Note: the PDK is modified. The flow below ran on ASAP7 with modified .lib files, in which the cells' delays, pin capacitances and power were randomly rescaled. The results are therefore not those of the original ASAP7. The other PDK files (.lef, .gds, wire RC) are unchanged.

`src/rtl/wlo_ctrl_unit.sv`:
```
// Byte-serial command/control unit for the word-length-optimisation emulator.
// Optional checksum byte on loads and responses: define WLO_CTRL_CHKSUM_EN.
module wlo_ctrl_unit #(
  parameter int         NUM_CHAN = 15,
  parameter int         NUM_PATH = 2,
  parameter int         MSE_W    = 64,
  parameter logic [7:0] SW_RST   = 8'h1E,
  parameter int         TIMEOUT  = 65535,
  parameter int         RST_CYC  = 4
) (
  input  logic                           clk,
  input  logic                           rstn,
  input  logic                           com_rxvalid,
  input  logic [7:0]                     com_rxdata,
  output logic                           com_txvalid,
  output logic [7:0]                     com_txdata,
  input  logic                           com_txready,
  input  logic [NUM_PATH*MSE_W-1:0]      mse_data,
  input  logic                           mse_valid,
  output logic [NUM_PATH*NUM_CHAN*8-1:0] sw_int,
  output logic [NUM_PATH*NUM_CHAN*8-1:0] sw_frac,
  output logic                           start,
  output logic                           soft_rstn,
  output logic                           busy,
  output logic                           err
);

  localparam int N = NUM_PATH * NUM_CHAN;
  localparam int M = NUM_PATH * MSE_W / 8;
`ifdef WLO_CTRL_CHKSUM_EN
  localparam int CK = 1;
`else
  localparam int CK = 0;
`endif
  localparam int RTN_LEN = M + CK;
  localparam int RDB_LEN = 2 * N + CK;
  localparam int TX_MAX  = (RTN_LEN > RDB_LEN) ? RTN_LEN : RDB_LEN;
  localparam int TX_W    = $clog2(TX_MAX + 1);
  localparam int LD_W    = $clog2(N + CK + 1);
  localparam int TO_W    = $clog2(TIMEOUT + 1);
  localparam int RC_W    = $clog2(RST_CYC + 1);

  typedef enum logic [2:0] {IDLE, FLOAD, ILOAD, START, SRST, RETRN, RDBK} state_t;

  state_t                    state;
  logic [N*8-1:0]            shadow;
  logic [LD_W-1:0]           sh_idx;
  logic [TO_W-1:0]           to_cnt;
  logic [RC_W-1:0]           rc_cnt;
  logic [TX_W-1:0]           tx_idx, tx_len;
  logic [NUM_PATH*MSE_W-1:0] cap, tx_buf;
  logic                      mse_pend;
`ifdef WLO_CTRL_CHKSUM_EN
  logic [7:0]                rx_sum, tx_sum;
`endif

  logic [TX_W-1:0] tx_nxt;
  logic [7:0]      tx_pick;
  logic [N*8-1:0]  live_sw;
  logic [N*8-1:0]  shadow_mrg;

  // NOTE: combinational logic uses blocking '=' and assigns every output first,
  // so no latch is inferred; the clocked block below uses '<=' only.
  always_comb begin
    tx_nxt  = tx_idx + 1'b1;
    tx_pick = (state == RETRN) ? 8'(tx_buf >> {tx_nxt, 3'b000})
                               : 8'({sw_int, sw_frac} >> {tx_nxt, 3'b000});
    live_sw = (state == FLOAD) ? sw_frac : sw_int;
    shadow_mrg = shadow;
`ifndef WLO_CTRL_CHKSUM_EN
    // The final frame byte is merged in so the commit sees the complete frame.
    shadow_mrg[sh_idx*8 +: 8] = com_rxdata;
`endif
  end

  always_ff @(posedge clk or negedge rstn) begin
    if (!rstn) begin
      state       <= IDLE;
      sw_int      <= {N{SW_RST}};
      sw_frac     <= {N{SW_RST}};
      // NOTE: the shadow is a register array but has a defined reset value
      // because a timed-out frame reloads it and readback must be deterministic.
      shadow      <= {N{SW_RST}};
      start       <= 1'b0;
      soft_rstn   <= 1'b1;
      com_txvalid <= 1'b0;
      com_txdata  <= 8'h00;
      busy        <= 1'b0;
      err         <= 1'b0;
      mse_pend    <= 1'b0;
      cap         <= '0;
      tx_buf      <= '0;
      sh_idx      <= '0;
      to_cnt      <= '0;
      rc_cnt      <= '0;
      tx_idx      <= '0;
      tx_len      <= '0;
`ifdef WLO_CTRL_CHKSUM_EN
      rx_sum      <= 8'h00;
      tx_sum      <= 8'h00;
`endif
    end else begin
      err   <= 1'b0;
      start <= 1'b0;
      case (state)
        IDLE: begin
          if (com_rxvalid) begin
            case (com_rxdata)
              8'h01: begin state <= START; busy <= 1'b1; start <= 1'b1; end
              8'h02, 8'h03: begin
                state  <= (com_rxdata == 8'h02) ? FLOAD : ILOAD;
                busy   <= 1'b1;
                sh_idx <= '0;
                to_cnt <= '0;
`ifdef WLO_CTRL_CHKSUM_EN
                rx_sum <= 8'h00;
`endif
              end
              8'h04: begin
                state     <= SRST;
                busy      <= 1'b1;
                soft_rstn <= 1'b0;
                rc_cnt    <= RC_W'(RST_CYC - 1);
              end
              8'h05: begin
                state       <= RDBK;
                busy        <= 1'b1;
                com_txvalid <= 1'b1;
                com_txdata  <= sw_frac[7:0];
                tx_idx      <= '0;
                tx_len      <= TX_W'(RDB_LEN);
`ifdef WLO_CTRL_CHKSUM_EN
                tx_sum      <= sw_frac[7:0];
`endif
              end
              default: err <= 1'b1;
            endcase
          end else if (mse_pend) begin
            // Snapshot so a result arriving on this very cycle cannot disturb the reply.
            state       <= RETRN;
            busy        <= 1'b1;
            mse_pend    <= 1'b0;
            tx_buf      <= cap;
            com_txvalid <= 1'b1;
            com_txdata  <= cap[7:0];
            tx_idx      <= '0;
            tx_len      <= TX_W'(RTN_LEN);
`ifdef WLO_CTRL_CHKSUM_EN
            tx_sum      <= cap[7:0];
`endif
          end
        end
        START: begin state <= IDLE; busy <= 1'b0; end
        SRST: begin
          if (rc_cnt == '0) begin
            soft_rstn <= 1'b1;
            state     <= IDLE;
            busy      <= 1'b0;
          end else begin
            rc_cnt <= rc_cnt - 1'b1;
          end
        end
        FLOAD, ILOAD: begin
          if (com_rxvalid) begin
            to_cnt <= '0;
            sh_idx <= sh_idx + 1'b1;
`ifdef WLO_CTRL_CHKSUM_EN
            if (sh_idx == LD_W'(N)) begin
              if (com_rxdata == rx_sum) begin
                if (state == FLOAD) sw_frac <= shadow;
                else                sw_int  <= shadow;
              end else begin
                err    <= 1'b1;
                shadow <= live_sw;
              end
              state <= IDLE;
              busy  <= 1'b0;
            end else begin
              shadow[sh_idx*8 +: 8] <= com_rxdata;
              rx_sum                <= rx_sum ^ com_rxdata;
            end
`else
            shadow <= shadow_mrg;
            if (sh_idx == LD_W'(N - 1)) begin
              if (state == FLOAD) sw_frac <= shadow_mrg;
              else                sw_int  <= shadow_mrg;
              state <= IDLE;
              busy  <= 1'b0;
            end
`endif
          end else if (to_cnt == TO_W'(TIMEOUT - 1)) begin
            err    <= 1'b1;
            shadow <= live_sw;
            state  <= IDLE;
            busy   <= 1'b0;
          end else begin
            to_cnt <= to_cnt + 1'b1;
          end
        end
        RETRN, RDBK: begin
          if (com_txready) begin
            if (tx_idx == tx_len - 1'b1) begin
              com_txvalid <= 1'b0;
              state       <= IDLE;
              busy        <= 1'b0;
            end else begin
              tx_idx <= tx_nxt;
`ifdef WLO_CTRL_CHKSUM_EN
              if (tx_nxt == tx_len - 1'b1) begin
                com_txdata <= tx_sum;
              end else begin
                com_txdata <= tx_pick;
                tx_sum     <= tx_sum ^ tx_pick;
              end
`else
              com_txdata <= tx_pick;
`endif
            end
          end
        end
        default: begin state <= IDLE; busy <= 1'b0; end
      endcase

      if (com_rxvalid && (state inside {START, SRST, RETRN, RDBK})) err <= 1'b1;

      if (mse_valid) begin
        if (state == RETRN) begin
          err <= 1'b1;
        end else begin
          cap      <= mse_data;
          mse_pend <= 1'b1;
        end
      end
    end
  end

endmodule

```
`config.mk`:
```
export PLATFORM = asap7
export DESIGN_NAME = wlo_ctrl_unit
export DESIGN_NICKNAME = d
export VERILOG_FILES = /design/src/rtl/wlo_ctrl_unit.sv
export SDC_FILE = /design/constraint.sdc
export NUM_CORES = 2
export LEC_CHECK = 0
export BUFFER_PORTS_ARGS = -buffer_cell BUFx2_ASAP7_75t_R
export CAP_MARGIN = 5
export CORE_AREA = 2.5 2.5 42.4 42.6
export CORNER = TC
export CTS_CLUSTER_DIAMETER = 20
export DETAILED_ROUTE_END_ITERATION = 7
export DIE_AREA = 0 0 44.9 45.1
export PLACE_DENSITY_LB_ADDON = 0.1
export SYNTH_ARGS = -nofsm -noshare
export SYNTH_HDL_FRONTEND = slang
export SYNTH_SLANG_ARGS = --single-unit
export TC_NLDM_LIB_FILES = /design/modified/asap7sc7p5t_AO_RVT_TT_nldm_211120.lib /design/modified/asap7sc7p5t_INVBUF_RVT_TT_nldm_220122.lib /design/modified/asap7sc7p5t_OA_RVT_TT_nldm_211120.lib /design/modified/asap7sc7p5t_SIMPLE_RVT_TT_nldm_211120.lib /design/modified/asap7sc7p5t_SEQ_RVT_TT_nldm_220123.lib
```
`constraint.sdc`:
```
# times in ps, capacitances in fF
create_clock -name clk -period 668 [get_ports clk]
set_input_delay 66.8 -clock clk [delete_from_list [all_inputs] [get_ports clk]]
set_output_delay 66.8 -clock clk [all_outputs]
set_load 5 [all_outputs]
```
`asap7_excerpts/config.mk`:
```
# Some lines of asap7/config.mk
# A value set with ?= is a default, which the design's own settings replace.
export DONT_USE_CELLS          = *x1p*_ASAP7* *xp*_ASAP7*
export DONT_USE_CELLS          += SDF* ICG*
export IO_PLACER_H             ?= M4
export IO_PLACER_V             ?= M5
export MIN_ROUTING_LAYER       ?= M2
export MIN_CLK_ROUTING_LAYER   ?= M4
export MAX_ROUTING_LAYER       ?= M7
```
`asap7_excerpts/tech.lef`:
```
# Some lines of asap7/lef/asap7_tech_1x_201209.lef
LAYER M1
  TYPE ROUTING ;
  DIRECTION VERTICAL ;
  PITCH 0.036 ;
  WIDTH 0.018 ;
END M1
LAYER M2
  TYPE ROUTING ;
  DIRECTION HORIZONTAL ;
  WIDTH 0.018 ;
  PITCH 0.045 0.036 ;
END M2
LAYER M3
  TYPE ROUTING ;
  DIRECTION VERTICAL ;
  PITCH 0.036 ;
  WIDTH 0.018 ;
END M3
LAYER M4
  TYPE ROUTING ;
  DIRECTION HORIZONTAL ;
  PITCH 0.048 ;
  WIDTH 0.024 ;
END M4
LAYER M5
  TYPE ROUTING ;
  DIRECTION VERTICAL ;
  PITCH 0.048 ;
  WIDTH 0.024 ;
END M5
LAYER M6
  TYPE ROUTING ;
  DIRECTION HORIZONTAL ;
  PITCH 0.064 ;
  WIDTH 0.032 ;
END M6
LAYER M7
  TYPE ROUTING ;
  DIRECTION VERTICAL ;
  PITCH 0.064 ;
  WIDTH 0.032 ;
  TYPE ROUTING ;
  DIRECTION VERTICAL ;
END M7
# Some lines of asap7/lef/asap7sc7p5t_28_R_1x_220121a.lef
SITE asap7sc7p5t
  CLASS CORE ;
  SIZE 0.054 BY 0.270 ;
END asap7sc7p5t
```
`asap7_excerpts/setRC.tcl`:
```
# Some lines of asap7/setRC.tcl
# Resistance in kohm and capacitance in fF, per um of wire. Final timing uses extracted values instead.
set_layer_rc -layer M2 -resistance 4.62311E-02 -capacitance 1.84542E-01
set_layer_rc -layer M3 -resistance 3.63251E-02 -capacitance 1.53955E-01
set_layer_rc -layer M4 -resistance 2.03083E-02 -capacitance 1.89434E-01
set_layer_rc -layer M5 -resistance 1.93005E-02 -capacitance 1.71593E-01
set_layer_rc -layer M6 -resistance 1.18619E-02 -capacitance 1.76146E-01
set_layer_rc -layer M7 -resistance 1.25311E-02 -capacitance 1.47030E-01
set_wire_rc -signal -resistance 3.23151E-02 -capacitance 1.73323E-01
set_wire_rc -clock -resistance 5.13971E-02 -capacitance 1.44549E-01
```
`asap7_excerpts/modified/cells.lib`:
```
/* modified .lib (not the original values) */
/* An excerpt, not the whole library; the values are the modified ones that the flow read. It holds,
   for a selection of cell families, the type with the most total area after synthesis. Some cells
   of the worst setup path after layout are included. Delay tables are given for some arcs of that
   path, cut to the rows and columns near its slews and loads. Where several tables fit an arc's
   edges, the slowest sets its delay; tables that set no delay on this path are left out. Further
   tables are examples, with their first few index points only. All files have the units and
   conditions of the first. Everything else is left out. */
/* /design/modified/asap7sc7p5t_AO_RVT_TT_nldm_211120.lib (modified) */
library (asap7sc7p5t_AO_RVT_TT_nldm_211120) {
  delay_model : table_lookup;
  capacitive_load_unit (1,ff);
  leakage_power_unit : "1pW";
  time_unit : "1ps";
  voltage_unit : "1V";
  input_threshold_pct_fall : 50;
  input_threshold_pct_rise : 50;
  nom_voltage : 0.7;
  output_threshold_pct_fall : 50;
  output_threshold_pct_rise : 50;
  slew_lower_threshold_pct_fall : 10;
  slew_lower_threshold_pct_rise : 10;
  slew_upper_threshold_pct_fall : 90;
  slew_upper_threshold_pct_rise : 90;
  lu_table_template (delay_template_7x7_x1) {
    variable_1 : input_net_transition;
    variable_2 : total_output_net_capacitance;
  }
  cell (AO21x1_ASAP7_75t_R) {
    area : 0.08748;
    leakage_power () {
      value : 160.16;
    }
    pin (Y) {
      direction : output;
      function : "(A1 * A2) + (B)";
    }
    pin (A1) {
      direction : input;
      capacitance : 0.561585;
    }
    pin (A2) {
      direction : input;
      capacitance : 0.57572;
    }
    pin (B) {
      direction : input;
      capacitance : 0.576444;
    }
  }
  cell (AO221x1_ASAP7_75t_R) {
    area : 0.1458;
    pin (Y) {
      direction : output;
      function : "(A1 * A2) + (B1 * B2) + (C)";
      timing () {
        related_pin : "C";
        timing_sense : positive_unate;
        timing_type : combinational;
        when : "(A1 * !A2 * B1 * !B2)";
        cell_fall (delay_template_7x7_x1) {
          index_1 ("10, 20");
          index_2 ("0.72, 1.44");
          values ( \
            "28.1284, 31.4393", \
            "30.3891, 33.7151" \
          );
        }
      }
    }
    pin (A1) {
      direction : input;
      capacitance : 0.476629;
    }
    pin (A2) {
      direction : input;
      capacitance : 0.441982;
    }
    pin (B1) {
      direction : input;
      capacitance : 0.523014;
    }
    pin (B2) {
      direction : input;
      capacitance : 0.489804;
    }
    pin (C) {
      direction : input;
      capacitance : 0.486475;
    }
  }
}
/* /design/modified/asap7sc7p5t_INVBUF_RVT_TT_nldm_220122.lib (modified) */
library (asap7sc7p5t_INVBUF_RVT_TT_nldm_211120) {
  lu_table_template (delay_template_7x7_x1) {
    variable_1 : input_net_transition;
    variable_2 : total_output_net_capacitance;
  }
  cell (BUFx2_ASAP7_75t_R) {
    area : 0.0729;
    leakage_power () {
      value : 215.553;
    }
    pin (Y) {
      direction : output;
      function : "A";
    }
    pin (A) {
      direction : input;
      capacitance : 0.512908;
    }
  }
  cell (BUFx6f_ASAP7_75t_R) {
    area : 0.1458;
    pin (Y) {
      direction : output;
      function : "A";
      timing () {
        related_pin : "A";
        timing_sense : positive_unate;
        timing_type : combinational;
        cell_fall (delay_template_7x7_x1) {
          index_1 ("40, 80");
          index_2 ("23.04, 46.08");
          values ( \
            "65.6262, 86.4718", \
            "80.0498, 101.034" \
          );
        }
      }
    }
    pin (A) {
      direction : input;
      capacitance : 1.15476;
    }
  }
  cell (INVx1_ASAP7_75t_R) {
    area : 0.04374;
    leakage_power () {
      value : 50.6472;
    }
    pin (Y) {
      direction : output;
      function : "!A";
      timing () {
        related_pin : "A";
        timing_sense : negative_unate;
        timing_type : combinational;
        cell_rise (delay_template_7x7_x1) {
          index_1 ("5, 10, 20");
          index_2 ("0.72, 1.44");
          values ( \
            "11.3277, 16.1396", \
            "14.267, 19.0501", \
            "19.0128, 25.0405" \
          );
        }
      }
    }
    pin (A) {
      direction : input;
      capacitance : 0.824504;
    }
  }
}
/* /design/modified/asap7sc7p5t_OA_RVT_TT_nldm_211120.lib (modified) */
library (asap7sc7p5t_OA_RVT_TT_nldm_211120) {
  lu_table_template (delay_template_7x7_x1) {
    variable_1 : input_net_transition;
    variable_2 : total_output_net_capacitance;
  }
  power_lut_template (power_template_7x7_x1) {
    variable_1 : input_transition_time;
    variable_2 : total_output_net_capacitance;
  }
  cell (OA211x2_ASAP7_75t_R) {
    area : 0.11664;
    pin (Y) {
      direction : output;
      function : "(A1 * B * C) + (A2 * B * C)";
      timing () {
        related_pin : "C";
        timing_sense : positive_unate;
        timing_type : combinational;
        when : "(A1 * A2 * B)";
        cell_fall (delay_template_7x7_x1) {
          index_1 ("80, 160, 320");
          index_2 ("1.44, 2.88");
          values ( \
            "71.1413, 75.7304", \
            "96.0139, 101.116", \
            "131.446, 137.517" \
          );
        }
      }
    }
    pin (A1) {
      direction : input;
      capacitance : 0.663805;
    }
    pin (A2) {
      direction : input;
      capacitance : 0.702995;
    }
    pin (B) {
      direction : input;
      capacitance : 0.535584;
    }
    pin (C) {
      direction : input;
      capacitance : 0.550057;
    }
  }
  cell (OA21x2_ASAP7_75t_R) {
    area : 0.10206;
    leakage_power () {
      value : 241.838;
    }
    pin (Y) {
      direction : output;
      function : "(A1 * B) + (A2 * B)";
      internal_power () {
        related_pin : "B";
        when : "(!A1 * A2)";
        rise_power (power_template_7x7_x1) {
          index_1 ("5, 10, 20");
          index_2 ("1.44, 2.88");
          values ( \
            "0.245434, 0.257294", \
            "0.240201, 0.251704", \
            "0.234288, 0.239614" \
          );
        }
      }
    }
    pin (A1) {
      direction : input;
      capacitance : 0.75437;
    }
    pin (A2) {
      direction : input;
      capacitance : 0.795452;
    }
    pin (B) {
      direction : input;
      capacitance : 0.778809;
    }
  }
}
/* /design/modified/asap7sc7p5t_SIMPLE_RVT_TT_nldm_211120.lib (modified) */
library (asap7sc7p5t_SIMPLE_RVT_TT_nldm_211120) {
  lu_table_template (delay_template_7x7_x1) {
    variable_1 : input_net_transition;
    variable_2 : total_output_net_capacitance;
  }
  power_lut_template (power_template_7x7_x1) {
    variable_1 : input_transition_time;
    variable_2 : total_output_net_capacitance;
  }
  cell (AND2x2_ASAP7_75t_R) {
    area : 0.08748;
    leakage_power () {
      value : 152.782;
    }
    pin (Y) {
      direction : output;
      function : "(A * B)";
    }
    pin (A) {
      direction : input;
      capacitance : 0.473659;
    }
    pin (B) {
      direction : input;
      capacitance : 0.515796;
    }
  }
  cell (AND3x1_ASAP7_75t_R) {
    area : 0.08748;
    pin (Y) {
      direction : output;
      function : "(A * B * C)";
      timing () {
        related_pin : "C";
        timing_sense : positive_unate;
        timing_type : combinational;
        cell_fall (delay_template_7x7_x1) {
          index_1 ("10, 20, 40, 80");
          index_2 ("1.44, 2.88");
          values ( \
            "32.5896, 40.7202", \
            "38.2399, 46.3896", \
            "47.4784, 55.8362", \
            "60.1969, 68.5961" \
          );
        }
      }
    }
    pin (A) {
      direction : input;
      capacitance : 0.57796;
    }
    pin (B) {
      direction : input;
      capacitance : 0.541955;
    }
    pin (C) {
      direction : input;
      capacitance : 0.541244;
    }
  }
  cell (NAND2x1_ASAP7_75t_R) {
    area : 0.08748;
    leakage_power () {
      value : 137.766;
    }
    pin (Y) {
      direction : output;
      function : "(!A) + (!B)";
      timing () {
        related_pin : "A";
        timing_sense : negative_unate;
        timing_type : combinational;
        cell_rise (delay_template_7x7_x1) {
          index_1 ("5, 10");
          index_2 ("0.72, 1.44, 2.88");
          values ( \
            "13.1789, 16.9435, 24.286", \
            "15.3575, 19.2456, 26.5636" \
          );
        }
      }
      internal_power () {
        related_pin : "B";
        rise_power (power_template_7x7_x1) {
          index_1 ("5, 10, 20");
          index_2 ("0.72, 1.44, 2.88");
          values ( \
            "0.343194, 0.356846, 0.367903", \
            "0.329693, 0.340389, 0.352761", \
            "0.316336, 0.324475, 0.336803" \
          );
        }
      }
    }
    pin (A) {
      direction : input;
      capacitance : 1.32685;
    }
    pin (B) {
      direction : input;
      capacitance : 1.32704;
    }
  }
  cell (NOR2x1_ASAP7_75t_R) {
    area : 0.08748;
    leakage_power () {
      value : 104.22;
    }
    pin (Y) {
      direction : output;
      function : "(!A * !B)";
      timing () {
        related_pin : "A";
        timing_sense : negative_unate;
        timing_type : combinational;
        cell_rise (delay_template_7x7_x1) {
          index_1 ("5, 10");
          index_2 ("0.72, 1.44, 2.88");
          values ( \
            "13.1995, 17.1897, 25.0504", \
            "15.338, 19.3596, 27.2612" \
          );
        }
      }
    }
    pin (A) {
      direction : input;
      capacitance : 1.2517;
    }
    pin (B) {
      direction : input;
      capacitance : 1.27147;
    }
  }
  cell (OR3x1_ASAP7_75t_R) {
    area : 0.08748;
    leakage_power () {
      value : 119.532;
    }
    pin (Y) {
      direction : output;
      function : "(A) + (B) + (C)";
      timing () {
        related_pin : "C";
        timing_sense : positive_unate;
        timing_type : combinational;
        cell_fall (delay_template_7x7_x1) {
          index_1 ("10, 20, 40");
          index_2 ("0.72, 1.44, 2.88");
          values ( \
            "44.1925, 49.6596, 58.7039", \
            "47.367, 52.8265, 61.8334", \
            "52.9726, 58.486, 67.5552" \
          );
        }
      }
    }
    pin (A) {
      direction : input;
      capacitance : 0.751216;
    }
    pin (B) {
      direction : input;
      capacitance : 0.702389;
    }
    pin (C) {
      direction : input;
      capacitance : 0.702752;
    }
  }
  cell (TIEHIx1_ASAP7_75t_R) {
    area : 0.04374;
    leakage_power () {
      value : 0.710235;
    }
    pin (H) {
      direction : output;
      function : "1";
    }
  }
  cell (XNOR2x2_ASAP7_75t_R) {
    area : 0.16038;
    leakage_power () {
      value : 395.017;
    }
    pin (Y) {
      direction : output;
      function : "(A * B) + (!A * !B)";
      timing () {
        related_pin : "A";
        timing_sense : positive_unate;
        timing_type : combinational;
        when : "B";
        cell_rise (delay_template_7x7_x1) {
          index_1 ("5, 10");
          index_2 ("1.44, 2.88");
          values ( \
            "31.9521, 37.3444", \
            "33.6367, 39.0284" \
          );
        }
      }
    }
    pin (A) {
      direction : input;
      capacitance : 0.992108;
    }
    pin (B) {
      direction : input;
      capacitance : 0.959155;
    }
  }
}
/* /design/modified/asap7sc7p5t_SEQ_RVT_TT_nldm_220123.lib (modified) */
library (asap7sc7p5t_SEQ_RVT_TT_nldm_220123) {
  lu_table_template (delay_template_7x7) {
    variable_1 : input_net_transition;
    variable_2 : total_output_net_capacitance;
  }
  power_lut_template (passive_power_template_7x1) {
    variable_1 : input_transition_time;
  }
  cell (DFFASRHQNx1_ASAP7_75t_R) {
    area : 0.37908;
    leakage_power () {
      value : 490.543;
    }
    pin (QN) {
      direction : output;
      function : "IQN";
      timing () {
        related_pin : "CLK";
        timing_sense : non_unate;
        timing_type : rising_edge;
        cell_fall (delay_template_7x7) {
          index_1 ("20, 40");
          index_2 ("2.88, 5.76");
          values ( \
            "96.8903, 114.889", \
            "104.485, 122.489" \
          );
        }
      }
    }
    pin (CLK) {
      direction : input;
      capacitance : 0.425867;
      internal_power () {
        when : "(!D * !RESETN * !SETN * !QN)";
        rise_power (passive_power_template_7x1) {
          index_1 ("5, 10");
          values ( \
            "0.38717, 0.382957" \
          );
        }
      }
    }
    pin (D) {
      direction : input;
      capacitance : 0.516745;
    }
    pin (RESETN) {
      direction : input;
      capacitance : 0.680607;
    }
    pin (SETN) {
      direction : input;
      capacitance : 0.993094;
    }
    ff (IQN,IQNN) {
      clear : "!SETN";
      clocked_on : "CLK";
      next_state : "!D";
      preset : "!RESETN";
    }
  }
}
```
(results with the modified .lib)
# --- After elaboration in Yosys (flattened, before gate mapping) ---
# Index checks and enable logic that the tools add are counted.
word_totals:
  ramBits: 0
  latchBits: 0
  mem_bits_ro: 0
  reg_bits: 1029
  inputBits: 141
  n_memories: 0
classes:
  mux: 76
  order_cmp: 0
  n_bitwise: 3
  reduce_logical: 27
  add_sub_neg: 6
  n_shift: 4
  eq_ne: 31
  n_div: 0
  n_mul: 0
ops:
  columns: ["cell", "count"]
  rows:
  - ["$mux 240", 3]
  - ["$shr 480x9->8", 1]
  - ["$bwmux 240", 1]
  - ["$shift 8x34->240 const A", 1]
  - ["$shiftx 8x34->240", 1]
  - ["$shr 128x9->8", 1]
  - ["$mux 16", 4]
  - ["$mux 6", 8]
  - ["$mux 8", 6]
  - ["$neg 8->34", 1]
  - ["$mux 3", 11]
  - ["$pmux 16 s2", 1]
  - ["$mux 1", 28]
  - ["$pmux 3 s4", 2]
  - ["$reduce_and 4->1", 6]
  - ["$add 16x1->16 const B", 1]
  - ["$eq 16x16->1 const B", 1]
  - ["$eq 8x2->1 const B", 2]
  - ["$eq 8x3->1 const B", 2]
  - ["$pmux 8 s2", 1]
  - ["$mux 5", 3]
  - ["$ne 3x3->1 const B", 5]
  - ["$ne 2x2->1 const B", 7]
  - ["$reduce_and 7->1", 2]
  - ["29 further kinds", 48]

# --- Depth between registers and ports, before layout ---
logic_depth:
  word_depth: 8
  depth_mapped: 11
  mapped_depth_nobuf: 7

# --- Worst setup path before layout ---
# No wires, ideal clock.
synth_path:
  path_type: "register -> register"
  from: "register to_cnt[3]"
  to: "register to_cnt[15]"
  t_arrival_ps: 555.7
  n_path_buf: 1
  setup_time_ps: 36.5
  path_slack_ps: 75.8
  path_stages_with_launch: 9
  synth_period_minus_slack_ps: 592.2
  path_cell_list: "DFFASRHQNx1 -> BUFx6f -> OR5x1 -> OR4x2 -> OR3x2 -> OR3x1 -> OR3x1 -> NAND2x1 -> AND3x2"
synth_via:
  elab_chain_cells: 4
synth_lines:
  columns: ["element", "line", "rtl"]
  rows:
  - ["from (decl)", "48", "logic [TO_W-1:0] to_cnt;"]
  - ["from (signal assigned)", "197", "to_cnt <= to_cnt + 1'b1;"]
  - ["$add 16x1->16", "197", null]
  - ["$mux 16", "191", "end else if (to_cnt == TO_W'(TIMEOUT - 1)) begin"]
  - ["$mux 16", "164", "if (com_rxvalid) begin"]
  - ["$pmux 16 s2", "105", "case (state)"]
# Parallel ways exist; a longest one is shown, timed or not. The select of a mux whose other input is x is not followed.
# A chain may end at the register's enable or synchronous reset.

# --- Worst setup path in the final report ---
layout_path:
  from: "register tx_idx[0]"
  to: "register com_txdata[2]"
layout_via:
  elab_chain_cells: 6
layout_lines:
  columns: ["element", "line", "rtl"]
  rows:
  - ["from (decl)", "50", "logic [TX_W-1:0] tx_idx, tx_len;"]
  - ["from (signal assigned)", "207", "tx_idx <= tx_nxt;"]
  - ["$add 6x1->6", "65", "tx_nxt = tx_idx + 1'b1;"]
  - ["$shr 480x9->8 or $shr 128x9->8 (tied branches)", "67, 66", null]
  - ["$mux 8", "66", "tx_pick = (state == RETRN) ? 8'(tx_buf >> {tx_nxt, 3'b000})"]
  - ["$mux 8", "202", "if (tx_idx == tx_len - 1'b1) begin"]
  - ["$mux 8", "201", "if (com_txready) begin"]
  - ["$pmux 8 s2", "105", null]
  - ["to (signal assigned)", "129", "com_txdata <= sw_frac[7:0];"]
  - ["to (signal assigned)", "145", "com_txdata <= cap[7:0];"]
  - ["to (signal assigned)", "216", "com_txdata <= tx_pick;"]
  - ["to (decl)", "16", "output logic [7:0] com_txdata,"]
# Parallel ways exist; a longest one is shown, timed or not. The select of a mux whose other input is x is not followed.

# --- The excerpt's cells in the synthesized netlist ---
synth_cells_by_type:
  columns: ["cell", "count", "total_area_um2"]
  rows:
  - ["DFFASRHQNx1", 1017, 385.524]
  - ["NAND2x1", 1185, 103.664]
  - ["OA21x2", 769, 78.484]
  - ["OA211x2", 535, 62.402]
  - ["AO21x1", 575, 50.301]
  - ["BUFx2", 558, 40.678]
  - ["INVx1", 601, 26.288]
  - ["NOR2x1", 274, 23.970]
  - ["AND2x2", 244, 21.345]
  - ["OR3x1", 233, 20.383]
  - ["AND3x1", 59, 5.161]
  - ["AO221x1", 8, 1.166]
  - ["XNOR2x2", 5, 0.802]
  - ["BUFx6f", 3, 0.437]
  - ["TIEHIx1", 1, 0.044]
  - ["types not in the excerpt (25)", 457, 49.893]
  - ["total", 6524, 870.543]

# --- Worst setup path after layout, arc by arc ---
# Loads are pin plus wire capacitance. Wire resistance can move a delay away from a plain table lookup.
layout_launch:
  path_type: "register -> register"
  launch_clock_arrival_ps: 194.3
layout_path_arcs:
  columns: ["cell", "pins", "edge_in_out", "wire_delay_in_ps", "input_transition_ps", "fanout", "load_cap_fF", "cell_delay_ps", "t_out_ps"]
  rows:
  - ["DFFASRHQNx1", "CLK->QN", "rise->fall", 0.0, 29.1, 3, 3.26, 102.6, 296.9]
  - ["BUFx6f", "A->Y", "fall->fall", 0.2, 55.2, 27, 28.05, 63.5, 360.6]
  - ["BUFx16f", "A->Y", "fall->fall", 10.6, 78.0, 29, 28.69, 68.5, 439.7]
  - ["BUFx24", "A->Y", "fall->fall", 18.4, 71.5, 43, 37.13, 77.4, 535.5]
  - ["OA211x2", "C->Y", "fall->fall", 32.7, 111.6, 1, 0.80, 78.8, 647.0]
  - ["OR3x1", "C->Y", "fall->fall", 0.1, 22.2, 1, 2.37, 59.1, 706.1]
  - ["AND3x1", "C->Y", "fall->fall", 0.5, 38.6, 1, 1.89, 49.3, 755.9]
  - ["OA21x2", "A2->Y", "fall->fall", 0.3, 30.8, 1, 0.80, 33.2, 789.5]
  - ["OA211x2", "A2->Y", "fall->fall", 0.1, 12.3, 1, 0.55, 34.5, 824.1]
  - ["AO221x1", "C->Y", "fall->fall", 0.0, 17.3, 1, 0.66, 29.5, 853.6]
layout_capture:
  t_arrival_ps: 853.7
  required_time_ps: 847.3
  path_slack_ps: -6.4

(results with the modified .lib)
==> impl_metrics.env <==
export IMPL_yosysTopAreaCellShare_pct=44.3
export IMPL_crit_path_end_kind="flip-flop"
export IMPL_setup_viol=4
export IMPL_final_area_um2=1030
export IMPL_peakVddDrop_mv=4.28
export IMPL_reg2reg_to="com_txdata[2]"
export IMPL_hp_class="input port to flip-flop"
export IMPL_via_count=73418
export IMPL_critPathKind="flip-flop to flip-flop"
export IMPL_grt_overflow_total=0
export IMPL_die_y_um=45.1
export IMPL_cts_buffer_depth=3
export IMPL_synth_area_top_cells="DFFASRHQNx1 (44%), NAND2x1 (12%), OA21x2 (9.0%), OA211x2 (7.2%), AO21x1 (5.8%)"
export IMPL_synth_commonest_cells="NAND2x1 (1185), DFFASRHQNx1 (1017), OA21x2 (769)"
export IMPL_synth_most_common_cell="NAND2x1"
export IMPL_netlist_instances=6524
export IMPL_initialDrtViolationCount=2047
export IMPL_place_hpwl_um=20500
export IMPL_rows=147
export IMPL_fin_cells=8906
export IMPL_power_leakage_nw=1230
export IMPL_final_util_pct=65.1
export IMPL_htreeDepth=2
export IMPL_via_per_inst=8.24
export IMPL_start_util_pct=55.0
export IMPL_clk_latency_ps=198
export IMPL_cts_made_buffers=57
export IMPL_start_kind="flip-flop"
export IMPL_yosysSeqAreaShare_pct=44.3
export IMPL_yosys_warnings=1
export IMPL_timing_hold_ws_ps=13.2
export IMPL_worstPathRequired_ps=847
export IMPL_die_x_um=44.9
export IMPL_r2r_slack_ps=-6
export IMPL_violations="max-slew violations, negative setup slack"
export IMPL_cpPeakStageDelay_ps=103
export IMPL_period_share_pct=101
export IMPL_core_area_um2=1580
export IMPL_hp_start="mse_data[111]"
export IMPL_grt_pass1_wl_um=41100
export IMPL_setup_slack_ps=-6.39
export IMPL_crit_top_cell="OA211x2"
export IMPL_max_freq_ghz=1.48
export IMPL_rsz0062_at_grt="false"
export IMPL_wl_um=29400
export IMPL_clk_pin_slew_worst_paths_ps=32
export IMPL_min_to="cap[111]"
export IMPL_ant_nets=0
export IMPL_remaining_drc_errors=0
export IMPL_yosys_cell_types_count=40
export IMPL_fin_skew_ps=20.7
export IMPL_place_gp_congestion=0.632
export IMPL_hold_depth=6
export IMPL_nNetsFinal=8631
export IMPL_n_antenna_cell=0
export IMPL_cts_sinks=1017
export IMPL_synth_area_um2=871
export IMPL_cts_root_buf="BUFx8"
export IMPL_synth_avg_cell_area_um2=0.133
export IMPL_dp_cells=8137
export IMPL_wl_per_cell_um=3.30
export IMPL_grt_pass1_vias=61164
export IMPL_r2r_cells=9
export IMPL_ys_seq_elements=1017
export IMPL_die_area_um2=2020
export IMPL_reg2reg_from="tx_idx[0]"
export IMPL_maxSlewViolCount=41
export IMPL_placed_cell_area_um2=954
export IMPL_synth_flop_cell="DFFASRHQNx1"
export IMPL_portBuffers=633
export IMPL_cts_tree="done"
export IMPL_syn2layout_area_growth_pct=18.2
export IMPL_place_ws_ps=30.2
export IMPL_grt_max_degree=158
export IMPL_drt_pre_antenna_iters=7
export IMPL_max_slew_worst_pin_slew_ps=334
export IMPL_grt_total_usage_pct=16.7
export IMPL_drv_cap=0
export IMPL_hold_viol=0
export IMPL_slowest_stage="DFFASRHQNx1"
export IMPL_layout_min_cycle_time_ps=674
export IMPL_synth_top_area_cell="DFFASRHQNx1"
export IMPL_relSlewSlack_pct=-4.52
export IMPL_crit_chain="BUFx6f > BUFx16f > BUFx24 > OA211x2 > OR3x1 > AND3x1 > OA21x2 > OA211x2 > AO221x1"
export IMPL_powerDensity_nw_per_um2=9510
export IMPL_cp_max_fo=43
export IMPL_drive_gt1_share_pct=38.4
export IMPL_io_pins=634
export IMPL_outcome="finished, violations left"
export IMPL_crit_arrival_ps=854
export IMPL_async_reset_ff_share_pct=100
-- final cells by class --
| class | count | area (µm²) |
|---|---|---|
| inverter | 601 | 26.4 |
| sequential | 1017 | 386 |
| clock inverter | 23 | 1.55 |
| tie | 1017 | 44.5 |
| clock buffer | 84 | 23.3 |
| fill | 8623 | 553 |
| tap | 368 | 10.7 |
| timing repair buffer | 1511 | 125 |
| multi-input combinational | 4285 | 412 |
-- per-stage QoR --
step / TNS, ps / power [W]
2_1_floorplan: 0 / 0.00724
3_3_place_gp: 0 / 0.00778
3_5_place_dp: 0 / 0.00781
4_1_cts: 0 / 0.00967
5_1_grt: 0 / 0.00996
6_report: -12.3 / 0.00979
-- power breakdown --
group,switching [W],internal [W],total [W]
Sequential,0.000425,0.00310,0.00352
Clock,0.000653,0.00111,0.00176
Combinational,0.00211,0.00240,0.00450
-- layer usage --
layer	vias up	track usage, %	wire length [µm]
M1	24442	-	-
M2	40978	37.3	8900
M3	7218	32.6	13800
M4	750	7.96	5460
M5	26	4.21	1270
M6	4	0	14
M7	-	0	0
-- flip-flops by register name, indices dropped and copies added, names as in the netlist, 2 cells and up --
| register | flops |
|---|---|
| tx_len | 2 |
| sw_int | 240 |
| tx_idx | 6 |
| rc_cnt | 3 |
| cap | 128 |
| state | 3 |
| sw_frac | 240 |
| shadow | 232 |
| com_txdata | 8 |
| tx_buf | 128 |
| sh_idx | 5 |
| to_cnt | 16 |
-- placed cells by master, fill, tap and decap left out, types with 2 or more instances in the layout --
cell            n
AO32x1          9
AO221x1         8
AO22x1          5
AND3x2          2
INVx3           6
AOI21x1       129
AND4x1         19
OR5x1           6
INVx4           6
BUFx8           8
AOI211x1        4
TIEHIx1      1017
OA21x2        769
INVx2           8
OR4x1          18
INVx1         603
AND2x2        244
BUFx2        1291
XNOR2x2         5
XOR2x2          5
OR2x2          95
OR3x2           3
BUFx24         16
OR3x1         231
BUFx16f        64
NAND2x1      1185
DFFASRHQNx1  1017
OA211x2       535
BUFx10         11
OAI21x1        77
NOR2x1        274
AND3x1         58
OAI22x1        20
BUFx3         124
BUFx6f         81
AO21x1        574
-- how the worst max path moves through the flow --
| stage | from | to | slack (ps) | depth (start not counted) |
|---|---|---|---|---|
| final | tx_idx[0] | com_txdata[2] | -6 | 9 |
| after global routing | tx_idx[0] | com_txdata[2] | 2 | 9 |
| after CTS | tx_idx[0] | com_txdata[3] | 12 | 8 |
| after detailed placement | tx_idx[0] | com_txdata[3] | 30 | 8 |
| after global placement | tx_idx[0] | com_txdata[4] | 30 | 8 |
| after floorplan | to_cnt[3] | to_cnt[15] | 76 | 8 |
-- critical path: cells and delay by family, from the launching register on --
kind	cells	cell delay (ps)
flip-flops	1	103
AND/OR/NAND/NOR	2	108
buffers and inverters	3	209
AO/OA/AOI/OAI	4	176
-- logic make-up (layout without fill, tap and decap cells) --
kind of cell / Yosys count / count (layout) / share of synthesized area (%)
compound gates: 2135 / 2135 / 25.6
other cells: 1 / 1017 / 0.00502
simple gates: 2140 / 2140 / 21.6
flops: 1017 / 1017 / 44.3
buf+inv: 1221 / 2219 / 8.35
xor+xnor: 10 / 10 / 0.184
-- what timing repair did --
action / CTS / global route
setup buffers: 0 / 4
endpoints found under the hold margin: 705 / 0
hold buffers: 654 / 0
endpoints found under the setup margin: 0 / 20
(Power assumes the default switching activity.)
